[config.mk]
export PLATFORM = asap7
export DESIGN_NAME = audio_dac_sequencer
export DESIGN_NICKNAME = d
export VERILOG_FILES = /design/src/rtl/audio_dac_sequencer.sv
export SDC_FILE = /design/constraint.sdc
export NUM_CORES = 1
export LEC_CHECK = 0
export ABC_AREA = 1
export CORE_UTILIZATION = 28
export CORNER = WC
export DETAILED_ROUTE_END_ITERATION = 8
export DONT_BUFFER_PORTS = 1
export PLACE_DENSITY_LB_ADDON = 0.3
export SETUP_SLACK_MARGIN = 2.0
export SLEW_MARGIN = 20
export SYNTH_ARGS = -nofsm -noshare
export SYNTH_HDL_FRONTEND = slang
export SYNTH_SLANG_ARGS = --single-unit
export TNS_END_PERCENT = 50
[constraint.sdc]
# times in ps, capacitances in fF
create_clock -name clk -period 1270 [get_ports clk]
set_clock_uncertainty 10 [all_clocks]
set_input_delay 190.5 -clock clk [delete_from_list [all_inputs] [get_ports clk]]
set_output_delay 190.5 -clock clk [all_outputs]
set_load 2 [all_outputs]
[src/rtl/audio_dac_sequencer.sv]
// Sample-rate scheduler, source mixer and soft-mute gain ramp feeding the stereo DAC.
// Optional auxiliary (CD/AHI) source mixing is built when AUX_MIX_EN is defined.
module audio_dac_sequencer #(
    parameter int TICK_DIV  = 640,
    parameter int GAIN_BITS = 8
) (
    input  logic        clk,
    input  logic        reset,
    input  logic        enable,
    input  logic        src0_valid,
    output logic        src0_ready,
    input  logic [15:0] src0_l,
    input  logic [15:0] src0_r,
`ifdef AUX_MIX_EN
    input  logic        src1_valid,
    output logic        src1_ready,
    input  logic [15:0] src1_l,
    input  logic [15:0] src1_r,
`endif
    output logic        tick,
    output logic [15:0] d_l,
    output logic [15:0] d_r,
    output logic [1:0]  state,
    output logic [7:0]  underrun_count
);

    localparam int DIV_W = (TICK_DIV > 1) ? $clog2(TICK_DIV) : 1;
    localparam int GW    = GAIN_BITS + 1;
    localparam int PW    = 16 + GAIN_BITS + 2;
    localparam logic [GW-1:0] UNITY    = GW'(1) << GAIN_BITS;
    localparam logic [GW-1:0] GAIN_ONE = GW'(1);

    typedef enum logic [1:0] {
        MUTED     = 2'd0,
        RAMP_UP   = 2'd1,
        RUN       = 2'd2,
        RAMP_DOWN = 2'd3
    } state_t;

    state_t              state_q;
    logic [DIV_W-1:0]    div_q;
    logic [GW-1:0]       gain_q;
    logic [1:0]          stage_q;
    logic signed [15:0]  held0_l, held0_r;
    logic signed [15:0]  mix_l, mix_r;
    logic signed [PW-1:0] prod_l, prod_r;
    logic                underrun;

    // Handshake: a source is accepted when valid & ready at a clock edge; ready is
    // asserted only in the one-cycle tick, and a source must hold its data until then.
    assign tick       = (div_q == DIV_W'(TICK_DIV - 1));
    assign src0_ready = tick;
    assign state      = state_q;

`ifdef AUX_MIX_EN
    logic signed [15:0] held1_l, held1_r;

    assign src1_ready = tick;
    assign underrun   = !src0_valid || !src1_valid;

    function automatic logic signed [15:0] sat_add(input logic signed [15:0] a,
                                                   input logic signed [15:0] b);
        logic signed [16:0] s;
        s = {a[15], a} + {b[15], b};
        case (s[16:15])
            2'b01:   sat_add = 16'sh7FFF;
            2'b10:   sat_add = 16'sh8000;
            default: sat_add = s[15:0];
        endcase
    endfunction

    always_ff @(posedge clk or posedge reset) begin
        if (reset) begin
            held1_l <= '0;
            held1_r <= '0;
        end else if (tick && src1_valid) begin
            held1_l <= src1_l;
            held1_r <= src1_r;
        end
    end
`else
    assign underrun = !src0_valid;
`endif

    always_ff @(posedge clk or posedge reset) begin
        if (reset) begin
            div_q <= '0;
        end else if (tick) begin
            div_q <= '0;
        end else begin
            div_q <= div_q + DIV_W'(1);
        end
    end

    // On underrun the held register simply keeps the previous sample.
    always_ff @(posedge clk or posedge reset) begin
        if (reset) begin
            held0_l <= '0;
            held0_r <= '0;
        end else if (tick && src0_valid) begin
            held0_l <= src0_l;
            held0_r <= src0_r;
        end
    end

    always_ff @(posedge clk or posedge reset) begin
        if (reset) begin
            underrun_count <= '0;
        end else if (tick && underrun && state_q == RUN && underrun_count != 8'hFF) begin
            underrun_count <= underrun_count + 8'd1;
        end
    end

    // Gain ramp: one LSB per tick, reversible mid-ramp without any jump.
    always_ff @(posedge clk or posedge reset) begin
        if (reset) begin
            state_q <= MUTED;
            gain_q  <= '0;
        end else if (tick) begin
            case (state_q)
                MUTED: begin
                    gain_q <= '0;
                    if (enable) state_q <= RAMP_UP;
                end
                RUN: begin
                    if (!enable) begin
                        gain_q  <= UNITY - GAIN_ONE;
                        state_q <= RAMP_DOWN;
                    end
                end
                default: begin
                    if (enable) begin
                        if (gain_q >= UNITY - GAIN_ONE) begin
                            gain_q  <= UNITY;
                            state_q <= RUN;
                        end else begin
                            gain_q  <= gain_q + GAIN_ONE;
                            state_q <= RAMP_UP;
                        end
                    end else begin
                        if (gain_q <= GAIN_ONE) begin
                            gain_q  <= '0;
                            state_q <= MUTED;
                        end else begin
                            gain_q  <= gain_q - GAIN_ONE;
                            state_q <= RAMP_DOWN;
                        end
                    end
                end
            endcase
        end
    end

    // stage_q[0] marks the cycle after the tick (held valid), stage_q[1] the one after that (mix valid).
    always_ff @(posedge clk or posedge reset) begin
        if (reset) begin
            stage_q <= '0;
        end else begin
            stage_q <= {stage_q[0], tick};
        end
    end

    always_ff @(posedge clk or posedge reset) begin
        if (reset) begin
            mix_l <= '0;
            mix_r <= '0;
        end else if (stage_q[0]) begin
`ifdef AUX_MIX_EN
            mix_l <= sat_add(held0_l, held1_l);
            mix_r <= sat_add(held0_r, held1_r);
`else
            mix_l <= held0_l;
            mix_r <= held0_r;
`endif
        end
    end

    assign prod_l = PW'(mix_l) * $signed(PW'(gain_q));
    assign prod_r = PW'(mix_r) * $signed(PW'(gain_q));

    always_ff @(posedge clk or posedge reset) begin
        if (reset) begin
            d_l <= 16'h8000;
            d_r <= 16'h8000;
        end else if (stage_q[1]) begin
            d_l <= 16'(prod_l >>> GAIN_BITS) + 16'h8000;
            d_r <= 16'(prod_r >>> GAIN_BITS) + 16'h8000;
        end
    end

endmodule

Word level (Yosys, flattened, before mapping). Cells that the tools add are included.

Register bits after elaboration: 127. Input port bits: 36. Output and inout bits: 44. Logic and storage cells: 46.

$add $sub $neg: 6. Multipliers: 2. Magnitude comparators: 2. Equal/unequal tests: 5. Muxes and demuxes: 12. Reduce and logical (&&, ||, !) cells: 8.

Operator list (count): 16-bit by 10-bit multiplier with 24-bit output (2); 9-bit two-way mux (4); 16-bit adder, second input constant (2); 9-bit case mux with 2 select lines (1); 10-bit by 1-bit adder with 10-bit output, second input constant (1); 10-bit equality test, second input constant (1); 10-bit two-way mux (1); 2-bit two-way mux (5); 9-bit by 1-bit adder with 9-bit output, second input constant (1); 9-bit by 8-bit greater-or-equal comparator with 1-bit output, second input constant (1); 9-bit by 1-bit <= comparator with 1-bit output, second input constant (1); 9-bit by 1-bit subtractor with 9-bit output, second input constant (1); 8-bit by 1-bit adder with 8-bit output, second input constant (1); 8-bit != test, second input constant (1); 1-bit logical AND (4); 2-bit != test, second input constant (2); 2-bit case mux with 2 select lines (1); 3-bit AND reduction (1); 2-bit equality test, second input constant (1); 2-bit logical NOT (1); 2-bit AND reduction (1); 1-bit logical NOT (1).

Logic depth before layout (Yosys ltp). Gate-level depths: netlist of run 1.

Depth after elaboration: 4. Gate-level depth with buffers: 26. Mapped depth without buffers: 22.

Least setup slack after synthesis of run 1. No wires, ideal clock.

Path type: flip-flop to flip-flop. From: register gain_q[2]. To: register d_l[9]. Setup time: 34.8 ps. Arrival time: 1165.4 ps. Required time: 1225.2 ps. Path slack: 59.8 ps. Cell stages (with the launch flop): 25. Buffers on the path: 4. Period minus slack after synthesis: 1210.2 ps. Cell sequence: DFFASRHQNx1 BUFx12f BUFx2 BUFx2 BUFx2 NOR2x1 FAx1 INVx1 FAx1 INVx1 FAx1 INVx1 FAx1 INVx1 FAx1 XOR2x2 INVx1 OR3x1 AND2x2 OA21x2 OAI21x1 NAND2x1 NAND2x1 XOR2x1 AO21x1.

Word-level cells in the longest chain between the ends: 2.

Ends and longest elaborated chain: from (decl) (RTL line 42) `logic [GW-1:0] gain_q;`; from (signal assigned) (RTL line 127) `gain_q <= UNITY - GAIN_ONE;`; from (signal assigned) (RTL line 137) `gain_q <= gain_q + GAIN_ONE;`; from (signal assigned) (RTL line 145) `gain_q <= gain_q - GAIN_ONE;`; 16-bit by 10-bit multiplier with 24-bit output (RTL line 178) `assign prod_l = PW'(mix_l) * $signed(PW'(gain_q));`; 16-bit adder (RTL line 186) `d_l <= 16'(prod_l >>> GAIN_BITS) + 16'h8000;`; to (signal assigned) (RTL line 186); to (decl) (RTL line 21) `output logic [15:0] d_l,`.

Every way passes these cells. A chain may end at the register's enable or synchronous reset.

Final worst setup path of run 1.
From: register gain_q[3]. To: register d_r[13].

Word-level cells in the longest chain between the ends: 2.

Ends and longest elaborated chain: 16-bit by 10-bit multiplier with 24-bit output (RTL line 179) `assign prod_r = PW'(mix_r) * $signed(PW'(gain_q));`; 16-bit adder (RTL line 187) `d_r <= 16'(prod_r >>> GAIN_BITS) + 16'h8000;`; to (signal assigned) (RTL line 187); to (decl) (RTL line 22) `output logic [15:0] d_r,`.

Every way passes these cells.

==> results of run 1 <==
-- cells in the mapped netlist (all sizes together), types with 5 or more instances --
| cell | instances |
|---|---|
| AO22 | 8 |
| OAI22 | 5 |
| AND2 | 104 |
| AO21 | 79 |
| XNOR2 | 16 |
| XOR2 | 156 |
| DFFASRHQN | 127 |
| INV | 473 |
| AO32 | 11 |
| NOR2 | 362 |
| OR3 | 17 |
| OA211 | 6 |
| AND3 | 17 |
| BUF | 101 |
| OA21 | 47 |
| OAI21 | 61 |
| AOI21 | 49 |
| FA | 202 |
| NAND2 | 111 |
| MAJ | 14 |
| AO221 | 13 |
| OR2 | 8 |
-- layout make-up --
| type | count | area (µm²) |
|---|---|---|
| tie | 127 | 5.555 |
| tap | 266 | 7.757 |
| timing repair buffer | 49 | 4.491 |
| sequential | 127 | 48.14 |
| fill | 3927 | 574.4 |
| inverter | 473 | 20.75 |
| multi-input combinational | 1295 | 156.7 |
| clock inverter | 14 | 2.187 |
| clock buffer | 17 | 5.307 |
-- registers in the layout, summed over array words and instances (netlist names), 8 cells and up --
signal and flops:
d_l 16, d_r 16, held0_l 16, held0_r 16, mix_l 16, mix_r 16
div_q 10, gain_q 9, underrun_count 8
-- final timing paths --
path / depth (start not counted) / endpoint / slack (ps)
worst max-delay path: 21 / d_r[13]$_DFFE_PP0P_ / 86
worst min-delay path: 1 / held0_r[14]$_DFFE_PP0P_ / 68
worst max register to register: 21 / d_r[13]$_DFFE_PP0P_ / 86
worst min register to register: 1 / mix_l[7]$_DFFE_PP0P_ / 69
max in group asynchronous: 2 / d_r[15]$_DFFE_PP1P_ / 933
min in group asynchronous: 1 / held0_r[6]$_DFFE_PP0P_ / 79
-- cell families (layout without fill, tap and decap cells) --
group | Yosys count | count (layout) | synth area share, %
adders and majority gates | 216 | 216 | 18.44
buffers and inverters | 574 | 553 | 12.31
other | 1 | 127 | 0.01872
DFF | 127 | 127 | 20.61
xor gates and xnor gates | 172 | 172 | 11.86
and+or+nand+nor | 625 | 625 | 23.65
AOI/OAI and AO/OA | 282 | 282 | 13.11
-- per-layer routing --
layer	part of all wire [%]	up-vias	wire [µm]
M2	43	8675	2068
M3	48	568	2313
M6	0.083	0	4
M4	7.0	66	336
M5	1.7	3	84
M1	-	5487	-
M7	0	-	0
-- critical path, stage by stage (launching register included) --
cell and delay [ps]:
DFFASRHQNx1 119, BUFx6f 74, NOR2x1 40, FAx1 69, INVx1 27, FAx1 80
INVx1 33, FAx1 67, INVx1 32, FAx1 62, INVx1 31, FAx1 116
XOR2x2 81, INVx1 29, OR3x1 46, OA211x2 55, OAI21x1 22, NAND2x1 29
AOI21x1 30, AOI21x1 20, XNOR2x2 44, AO21x1 26
-- where the power goes --
part,internal (mW),switching [mW]
Combinational,0.000273,0.00428
Clock,0.0768,0.0538
Sequential,0.0597,0
-- through the flow --
stage               setup WS, ps  total power, mW  util, %
CTS                        87.88           0.2007    30.30
global route               37.08           0.2053    30.40
floorplan                  59.78          0.06836        -
detailed placement         95.28          0.06865    29.39
finish                     86.33           0.1981    30.40
global placement           105.4          0.06863    29.39
==> impl_metrics.xml, run 1 <==
<?xml version="1.0" encoding="UTF-8"?>
<metrics>
  <group name="run_status">
    <metric name="result_of_the_run" unit="">completed</metric>
  </group>
  <group name="floorplanning">
    <metric name="floorplan.initialDensity" unit="%">28.31</metric>
    <metric name="rows" unit="">106</metric>
    <metric name="floorplan.die_area" unit="µm²">953.8</metric>
    <metric name="core_area" unit="µm²">825.3</metric>
    <metric name="die_h" unit="µm">30.88</metric>
    <metric name="fp.dieW" unit="µm">30.88</metric>
    <metric name="io_pins" unit="">80</metric>
  </group>
  <group name="cells_and_area">
    <metric name="most-common-layout-cells" unit="">471 x INVx1, 356 x NOR2x1, 202 x FAx1</metric>
    <metric name="post_route_cells_drive_above_1_share" unit="%">20.50</metric>
    <metric name="layout-area-overhead-vs-synth" unit="%">7.377</metric>
    <metric name="final_net_count" unit="">2328</metric>
    <metric name="n_antenna_cell" unit="">0</metric>
    <metric name="final_common_cell" unit="">INVx1</metric>
    <metric name="fin_area" unit="µm²">250.8</metric>
    <metric name="stdcell_count" unit="">2368</metric>
  </group>
  <group name="detailed_routing">
    <metric name="post-route-drc-count" unit="">0</metric>
    <metric name="drtPass1Iterations" unit="">4</metric>
    <metric name="route.antenna.remaining_nets" unit="">0</metric>
    <metric name="routed_wirelength" unit="µm">4808</metric>
    <metric name="wirelength_per_cell" unit="µm">2.030</metric>
    <metric name="drt-vias-per-instance" unit="">6.250</metric>
    <metric name="detailroute.via_count" unit="">14800</metric>
    <metric name="first_iter_violations" unit="">376</metric>
  </group>
  <group name="clock_network">
    <metric name="post_cts_resize_count" unit="">0</metric>
    <metric name="tritoncts" unit="">done</metric>
    <metric name="cts.reportedPaths.clkPinSlew" unit="ps">21</metric>
    <metric name="number_of_h_tree_levels" unit="">4</metric>
    <metric name="clock_path_buffers" unit="">2</metric>
    <metric name="clock_latency_at_the_later_pin_of_the_worst_skew_pair" unit="ps">120</metric>
    <metric name="cts-root-buf" unit="">BUFx8</metric>
    <metric name="post_cts_hold_buffers" unit="">0</metric>
    <metric name="numClockSinks" unit="">127</metric>
    <metric name="tritoncts.num_buffers" unit="">17</metric>
    <metric name="cts_setup_buffers" unit="">0</metric>
  </group>
  <group name="timing">
    <metric name="max_clock_freq" unit="MHz">844.8</metric>
    <metric name="hold-worst-slack" unit="ps">68.31</metric>
    <metric name="finalCritPeriodShare" unit="%">93.20</metric>
    <metric name="slew_violations" unit="">0</metric>
    <metric name="worst_pin_slew" unit="ps">221.2</metric>
    <metric name="setup_violations" unit="">0</metric>
    <metric name="setup-tns-final" unit="ps">0</metric>
    <metric name="timing.max_slew.rel_slack" unit="%">30.86</metric>
    <metric name="rsz0062_at_grt" unit="">no</metric>
    <metric name="period_minus_slack" unit="ps">1184</metric>
    <metric name="final_hold_viol_count" unit="">0</metric>
  </group>
  <group name="place">
    <metric name="dp_cells" unit="">2331</metric>
    <metric name="portBuffers" unit="">0</metric>
    <metric name="dp.final_hpwl" unit="µm">3973</metric>
    <metric name="placement_cell_area" unit="µm²">242.5</metric>
    <metric name="gp_congestion" unit="">0.5659</metric>
  </group>
  <group name="global_route">
    <metric name="first_global_vias" unit="">14460</metric>
    <metric name="top_usage_layer" unit="">M2</metric>
    <metric name="global_route.overflow_total" unit="">0</metric>
    <metric name="groute.usage.overall" unit="%">6.356</metric>
    <metric name="wire_length_of_the_first_global_routing_pass" unit="µm">7729</metric>
    <metric name="m4_grt_util" unit="%">1.994</metric>
    <metric name="largest_net_degree_at_the_start_of_global_routing" unit="">60</metric>
    <metric name="m2_usage" unit="%">15.48</metric>
    <metric name="m3_usage" unit="%">12.30</metric>
  </group>
  <group name="flow_run">
    <metric name="max_cap_violations" unit="">0</metric>
  </group>
  <group name="setup_path">
    <metric name="setup.worst_path.start" unit="">gain_q[3]$_DFFE_PP0P_</metric>
    <metric name="timing.critical_path.arrival" unit="ps">1256</metric>
    <metric name="reg2reg_from" unit="">gain_q[3]$_DFFE_PP0P_</metric>
    <metric name="path_max_fanout" unit="">26</metric>
    <metric name="critical_path.startpoint_type" unit="">flip-flop</metric>
    <metric name="endpoint_kind" unit="">flip-flop</metric>
    <metric name="path_class" unit="">reg2reg</metric>
    <metric name="cp_data_required_time" unit="ps">1343</metric>
  </group>
  <group name="logic_synthesis">
    <metric name="synth-seq-area-share" unit="%">20.61</metric>
    <metric name="synth-async-reset-ratio" unit="%">100.0</metric>
    <metric name="yosysWarningCount" unit="">1</metric>
    <metric name="synth_flop_cell" unit="">DFFASRHQNx1</metric>
    <metric name="netlist_area" unit="µm²">233.6</metric>
    <metric name="yosys_register_bits" unit="">127</metric>
    <metric name="cell_type_with_the_highest_aggregate_area_in_the_netlist" unit="">DFFASRHQNx1</metric>
    <metric name="synth_area_per_cell" unit="µm²">0.1170</metric>
    <metric name="synthCells" unit="">1997</metric>
    <metric name="post_synth_num_cell_types" unit="">35</metric>
    <metric name="netlist.area_leader.share" unit="%">20.61</metric>
    <metric name="synth.area.top_cells" unit="">DFFASRHQNx1 21%, FAx1 18%, NOR2x1 13%</metric>
  </group>
  <group name="hold_path">
    <metric name="hold_class" unit="">in2reg</metric>
    <metric name="timing.hold.worst.start" unit="">src0_r[14]</metric>
  </group>
  <group name="pwr">
    <metric name="leakagePower" unit="nW">3231</metric>
    <metric name="ir_worst_vdd" unit="mV">0.7261</metric>
    <metric name="power_density_of_the_placed_cells" unit="nW/µm²">789.6</metric>
  </group>
</metrics>
Note: power is estimated with default switching activity, not from simulation.
==> run 2, diff against run 1 <==
- CORE_UTILIZATION: 28 -> 55
==> impl_metrics.xml, run 2 (synthesis gave the netlist of run 1 again) <==
<?xml version="1.0" encoding="UTF-8"?>
<metrics>
  <group name="timing">
    <metric name="postLayoutSetupSlackWorst" unit="ps">105.5</metric>
    <metric name="max_clock_freq" unit="MHz">858.8</metric>
    <metric name="slew_violations" unit="">0</metric>
    <metric name="finalCritPeriodShare" unit="%">91.69</metric>
    <metric name="final_hold_viol_count" unit="">0</metric>
    <metric name="period_minus_slack" unit="ps">1164</metric>
    <metric name="timing.max_slew.rel_slack" unit="%">25.31</metric>
    <metric name="setup_violations" unit="">0</metric>
    <metric name="worst_pin_slew" unit="ps">239.0</metric>
    <metric name="setup-tns-final" unit="ps">0</metric>
    <metric name="rsz0062_at_grt" unit="">no</metric>
  </group>
  <group name="cells_and_area">
    <metric name="most-common-layout-cells" unit="">471 x INVx1, 356 x NOR2x1, 202 x FAx1</metric>
    <metric name="stdcell_count" unit="">2250</metric>
    <metric name="final_net_count" unit="">2324</metric>
    <metric name="final_common_cell" unit="">INVx1</metric>
    <metric name="sequential_cell_area" unit="µm²">48.14</metric>
    <metric name="layout-area-overhead-vs-synth" unit="%">4.650</metric>
    <metric name="fin_area" unit="µm²">244.5</metric>
    <metric name="post_route_cells_drive_above_1_share" unit="%">20.35</metric>
    <metric name="multi_input_area" unit="µm²">156.7</metric>
    <metric name="fill_cells" unit="">2282</metric>
    <metric name="n_antenna_cell" unit="">0</metric>
  </group>
  <group name="setup_path">
    <metric name="cell_with_the_largest_stage_delay_on_the_worst_path" unit="">DFFASRHQNx1</metric>
    <metric name="cp_data_required_time" unit="ps">1356</metric>
    <metric name="cpPeakStageDelay" unit="ps">108</metric>
    <metric name="path_cells" unit="">BUFx2 -&gt; NOR2x1 -&gt; FAx1 -&gt; INVx1 -&gt; FAx1 -&gt; INVx1 -&gt; FAx1 -&gt; INVx1 -&gt; FAx1 -&gt; INVx1 -&gt; FAx1 -&gt; XNOR2x2 -&gt; INVx1 -&gt; OA21x2 -&gt; OR3x1 -&gt; OA211x2 -&gt; OAI21x1 -&gt; NAND2x1 -&gt; AOI21x1 -&gt; AOI21x1 -&gt; XNOR2x2 -&gt; AO21x1</metric>
    <metric name="critical_path.startpoint_type" unit="">flip-flop</metric>
    <metric name="worst_r2r_endpoint" unit="">d_r[13]$_DFFE_PP0P_</metric>
    <metric name="path_class" unit="">reg2reg</metric>
    <metric name="reg2reg_from" unit="">gain_q[3]$_DFFE_PP0P_</metric>
    <metric name="endpoint_kind" unit="">flip-flop</metric>
    <metric name="worst_r2r_path_depth" unit="">22</metric>
    <metric name="setup.worst_path.start" unit="">gain_q[3]$_DFFE_PP0P_</metric>
    <metric name="path_max_fanout" unit="">11</metric>
    <metric name="timing.critical_path.arrival" unit="ps">1250</metric>
    <metric name="rrSetupSlack" unit="ps">106</metric>
  </group>
  <group name="global_route">
    <metric name="first_global_vias" unit="">14140</metric>
    <metric name="wire_length_of_the_first_global_routing_pass" unit="µm">6907</metric>
    <metric name="groute.usage.overall" unit="%">10.30</metric>
    <metric name="global_route.overflow_total" unit="">0</metric>
    <metric name="largest_net_degree_at_the_start_of_global_routing" unit="">70</metric>
  </group>
  <group name="detailed_routing">
    <metric name="routed_wirelength" unit="µm">4129</metric>
    <metric name="post-route-drc-count" unit="">0</metric>
    <metric name="drt-m2-wl" unit="µm">1607</metric>
    <metric name="drt-vias-per-instance" unit="">6.588</metric>
    <metric name="detailroute.via_count" unit="">14820</metric>
    <metric name="first_iter_violations" unit="">399</metric>
    <metric name="route.antenna.remaining_nets" unit="">0</metric>
    <metric name="wirelength_per_cell" unit="µm">1.835</metric>
    <metric name="dr_wl_m3" unit="µm">2035</metric>
    <metric name="m4RoutedLength" unit="µm">420</metric>
    <metric name="drtPass1Iterations" unit="">4</metric>
  </group>
  <group name="clock_network">
    <metric name="post_cts_hold_buffers" unit="">0</metric>
    <metric name="tritoncts.num_buffers" unit="">17</metric>
    <metric name="clock_latency_at_the_later_pin_of_the_worst_skew_pair" unit="ps">130</metric>
    <metric name="numClockSinks" unit="">127</metric>
    <metric name="number_of_h_tree_levels" unit="">4</metric>
    <metric name="cts.reportedPaths.clkPinSlew" unit="ps">23</metric>
    <metric name="tritoncts" unit="">done</metric>
    <metric name="clock_path_buffers" unit="">2</metric>
    <metric name="post_cts_resize_count" unit="">0</metric>
    <metric name="cts-root-buf" unit="">BUFx4</metric>
    <metric name="cts_setup_buffers" unit="">0</metric>
  </group>
  <group name="place">
    <metric name="dp_cells" unit="">2219</metric>
    <metric name="placement_cell_area" unit="µm²">239.3</metric>
    <metric name="gp_congestion" unit="">0.5959</metric>
    <metric name="dp.final_hpwl" unit="µm">3461</metric>
    <metric name="preCtsSetupSlack" unit="ps">107.3</metric>
    <metric name="portBuffers" unit="">0</metric>
  </group>
  <group name="floorplanning">
    <metric name="floorplan.initialDensity" unit="%">55.34</metric>
    <metric name="floorplan.die_area" unit="µm²">511.2</metric>
    <metric name="rows" unit="">76</metric>
    <metric name="core_area" unit="µm²">422.2</metric>
    <metric name="fp.dieW" unit="µm">22.61</metric>
    <metric name="io_pins" unit="">80</metric>
    <metric name="die_h" unit="µm">22.61</metric>
  </group>
  <group name="hold_path">
    <metric name="hold_class" unit="">in2reg</metric>
    <metric name="min_path_cells" unit="">1</metric>
    <metric name="worst_hold_path.endpoint" unit="">held0_r[9]$_DFFE_PP0P_</metric>
    <metric name="timing.hold.worst.start" unit="">src0_r[9]</metric>
  </group>
  <group name="pwr">
    <metric name="ir_worst_vdd" unit="mV">0.5590</metric>
    <metric name="power_density_of_the_placed_cells" unit="nW/µm²">663.7</metric>
    <metric name="leakagePower" unit="nW">3158</metric>
  </group>
  <group name="run_status">
    <metric name="result_of_the_run" unit="">completed</metric>
  </group>
  <group name="flow_run">
    <metric name="max_cap_violations" unit="">0</metric>
  </group>
</metrics>
run 2: area by class of cell:
class	count	share of cell area (%)
tie	127	2.272
clock inverter	10	0.4831
clock buffer	21	1.634
tap	152	1.813
timing repair buffer	45	1.539
sequential	127	19.69
multi-input combinational	1295	64.08
inverter	473	8.486
run 2: routing by layer:
metal	GRT usage, %	vias to the layer above	part of all wire, %
M1	-	5485	-
M3	20.51	779	49
M4	2.650	68	10
M5	1.771	0	1.6
M7	0	-	0
M2	25.48	8491	39
M6	0	0	0
run 2: worst max-delay path by stage:
stage                     slack (ps)                  end  cells after the start
final                            106  d_r[13]$_DFFE_PP0P_                     22
after global routing              36  d_r[13]$_DFFE_PP0P_                     22
after CTS                        106  d_r[13]$_DFFE_PP0P_                     22
after detailed placement         107  d_r[13]$_DFFE_PP0P_                     22
after global placement           121  d_r[14]$_DFFE_PP0P_                     20
after floorplan                   60   d_l[9]$_DFFE_PP0P_                     24
run 2: critical path, delay by kind of cell (launching register included):
| family | cells | cell delay [ps] |
|---|---|---|
| compound gates | 6 | 193 |
| xor+xnor | 2 | 109 |
| fa+ha+maj | 5 | 379 |
| buf+inv | 6 | 222 |
| flops | 1 | 108 |
| simple gates | 3 | 107 |
run 2: metrics by stage:
step | total power, mW | util, % | hold WS, ps
2_1_floorplan | 0.06836 | - | 68.37
3_3_place_gp | 0.06847 | 56.68 | 72.06
3_5_place_dp | 0.06847 | 56.68 | 72.71
4_1_cts | 0.1638 | 57.91 | 51.00
5_1_grt | 0.1679 | 57.91 | 47.16
6_report | 0.1623 | 57.91 | 57.46
run 2: report_power, final:
| group | internal, mW | leakage (nW) | total [mW] | switching [mW] |
|---|---|---|---|---|
| logic | 0.000258 | 2780 | 0.00721 | 0.00417 |
| registers | 0.0596 | 281 | 0.0599 | 0 |
| clock network | 0.0544 | 97.5 | 0.0951 | 0.0406 |
| total | 0.114 | 3160 | 0.162 | 0.0448 |
==> run 3, diff against run 2 <==
- clock period: 1270 -> 1210 ps (I/O delays scaled with it)
==> impl_metrics.xml, run 3 (synthesis gave the netlist of run 1 again) <==
<?xml version="1.0" encoding="UTF-8"?>
<metrics>
  <group name="run_status">
    <metric name="result_of_the_run" unit="">completed</metric>
  </group>
  <group name="floorplanning">
    <metric name="die_h" unit="µm">22.61</metric>
    <metric name="rows" unit="">76</metric>
    <metric name="io_pins" unit="">80</metric>
    <metric name="floorplan.die_area" unit="µm²">511.2</metric>
    <metric name="core_area" unit="µm²">422.2</metric>
    <metric name="floorplan.initialDensity" unit="%">55.34</metric>
    <metric name="fp.dieW" unit="µm">22.61</metric>
  </group>
  <group name="clock_network">
    <metric name="cts_setup_buffers" unit="">0</metric>
    <metric name="cts-root-buf" unit="">BUFx4</metric>
    <metric name="number_of_h_tree_levels" unit="">4</metric>
    <metric name="numClockSinks" unit="">127</metric>
    <metric name="tritoncts.num_buffers" unit="">17</metric>
    <metric name="clock_path_buffers" unit="">2</metric>
    <metric name="tritoncts" unit="">done</metric>
    <metric name="cts.reportedPaths.clkPinSlew" unit="ps">25</metric>
    <metric name="post_cts_resize_count" unit="">0</metric>
    <metric name="post_cts_hold_buffers" unit="">0</metric>
    <metric name="clock_latency_at_the_later_pin_of_the_worst_skew_pair" unit="ps">129</metric>
  </group>
  <group name="timing">
    <metric name="postLayoutSetupSlackWorst" unit="ps">54.84</metric>
    <metric name="max_clock_freq" unit="MHz">865.7</metric>
    <metric name="rsz0062_at_grt" unit="">no</metric>
    <metric name="finalCritPeriodShare" unit="%">95.47</metric>
    <metric name="setup-tns-final" unit="ps">0</metric>
    <metric name="setup_violations" unit="">0</metric>
    <metric name="final_hold_viol_count" unit="">0</metric>
    <metric name="worst_pin_slew" unit="ps">241.3</metric>
    <metric name="period_minus_slack" unit="ps">1155</metric>
    <metric name="timing.max_slew.rel_slack" unit="%">24.60</metric>
    <metric name="slew_violations" unit="">0</metric>
  </group>
  <group name="pwr">
    <metric name="ir_worst_vdd" unit="mV">0.7239</metric>
    <metric name="power_density_of_the_placed_cells" unit="nW/µm²">736.0</metric>
    <metric name="leakagePower" unit="nW">3223</metric>
  </group>
  <group name="cells_and_area">
    <metric name="n_antenna_cell" unit="">0</metric>
    <metric name="most-common-layout-cells" unit="">471 x INVx1, 356 x NOR2x1, 202 x FAx1</metric>
    <metric name="final_common_cell" unit="">INVx1</metric>
    <metric name="fin_area" unit="µm²">247.1</metric>
    <metric name="finish.utilization" unit="%">58.53</metric>
    <metric name="layout-area-overhead-vs-synth" unit="%">5.779</metric>
    <metric name="post_route_cells_drive_above_1_share" unit="%">21.22</metric>
    <metric name="final_net_count" unit="">2346</metric>
  </group>
  <group name="detailed_routing">
    <metric name="post-route-drc-count" unit="">0</metric>
    <metric name="first_iter_violations" unit="">384</metric>
    <metric name="route.antenna.remaining_nets" unit="">0</metric>
    <metric name="routed_wirelength" unit="µm">4173</metric>
    <metric name="wirelength_per_cell" unit="µm">1.836</metric>
    <metric name="drt-vias-per-instance" unit="">6.580</metric>
    <metric name="drtPass1Iterations" unit="">4</metric>
    <metric name="detailroute.via_count" unit="">14960</metric>
  </group>
  <group name="place">
    <metric name="gp_congestion" unit="">0.6091</metric>
    <metric name="portBuffers" unit="">0</metric>
    <metric name="dp.final_hpwl" unit="µm">3507</metric>
    <metric name="placement_cell_area" unit="µm²">241.1</metric>
    <metric name="preCtsSetupSlack" unit="ps">58.97</metric>
  </group>
  <group name="global_route">
    <metric name="first_global_vias" unit="">14330</metric>
    <metric name="largest_net_degree_at_the_start_of_global_routing" unit="">86</metric>
    <metric name="wire_length_of_the_first_global_routing_pass" unit="µm">6992</metric>
    <metric name="groute.usage.overall" unit="%">10.42</metric>
    <metric name="global_route.overflow_total" unit="">0</metric>
  </group>
  <group name="setup_path">
    <metric name="cp_data_required_time" unit="ps">1295</metric>
    <metric name="endpoint_kind" unit="">flip-flop</metric>
    <metric name="timing.critical_path.arrival" unit="ps">1241</metric>
    <metric name="path_class" unit="">reg2reg</metric>
    <metric name="path_max_fanout" unit="">9</metric>
    <metric name="critical_path.startpoint_type" unit="">flip-flop</metric>
  </group>
  <group name="flow_run">
    <metric name="max_cap_violations" unit="">0</metric>
  </group>
  <group name="hold_path">
    <metric name="hold_class" unit="">in2async</metric>
  </group>
</metrics>
run 3: where the power goes:
group	total, mW	internal (mW)	switching, mW
clock	0.112	0.0679	0.0435
combinational	0.00750	0.000268	0.00440
sequential	0.0629	0.0626	0
run 3: metrics by stage:
stage	total power [mW]	cells	hold slack [ps]
final	0.1819	2273	41.21
after floorplan	0.07159	2123	68.37
after global placement	0.07175	2241	72.06
after CTS	0.1840	2273	39.94
after global routing	0.1878	2273	35.48
after detailed placement	0.07178	2241	74.05
run 3: cell type report:
type	instances	area, µm²
sequential	127	48.14
clock buffer	25	4.870
fill	2268	175.1
multi-input combinational	1295	156.7
timing repair buffer	67	5.599
inverter	473	20.75
tap	152	4.432
tie	127	5.555
clock inverter	7	1.108
run 3: worst paths after layout:
| check | start | to | slack [ps] | cells past startpoint |
|---|---|---|---|---|
| min in group clk | src0_l[14] | held0_l[14]$_DFFE_PP0P_ | 50 | 1 |
| max in group asynchronous | reset | mix_r[8]$_DFFE_PP0P_ | 949 | 2 |
| hold reg to reg | held0_l[7]$_DFFE_PP0P_ | mix_l[7]$_DFFE_PP0P_ | 73 | 1 |
| setup / recovery | gain_q[2]$_DFFE_PP0P_ | d_r[13]$_DFFE_PP0P_ | 55 | 22 |
| setup reg to reg | gain_q[2]$_DFFE_PP0P_ | d_r[13]$_DFFE_PP0P_ | 55 | 22 |
| hold / removal | reset | held0_l[6]$_DFFE_PP0P_ | 41 | 1 |
run 3: per-layer routing:
| metal | global-route usage (%) | up-vias | wire [µm] |
|---|---|---|---|
| M6 | 0 | 0 | 0 |
| M4 | 2.559 | 58 | 424 |
| M5 | 1.692 | 0 | 57 |
| M7 | 0 | - | 0 |
| M1 | - | 5523 | - |
| M2 | 25.92 | 8583 | 1612 |
| M3 | 20.83 | 792 | 2079 |
run 3: worst max-delay path, stage by stage, from the launching register on:
cell         delay (ps)
DFFASRHQNx1         115
BUFx2                80
NOR2x1               40
FAx1                 67
INVx1                29
FAx1                 69
INVx1                30
FAx1                 66
INVx1                29
FAx1                 64
INVx1                28
FAx1                100
XNOR2x2              66
INVx1                22
OA21x2               41
OR3x1                40
OA211x2              55
OAI21x1              22
NAND2x1              29
AOI21x1              30
AOI21x1              20
XNOR2x2              44
AO21x1               26
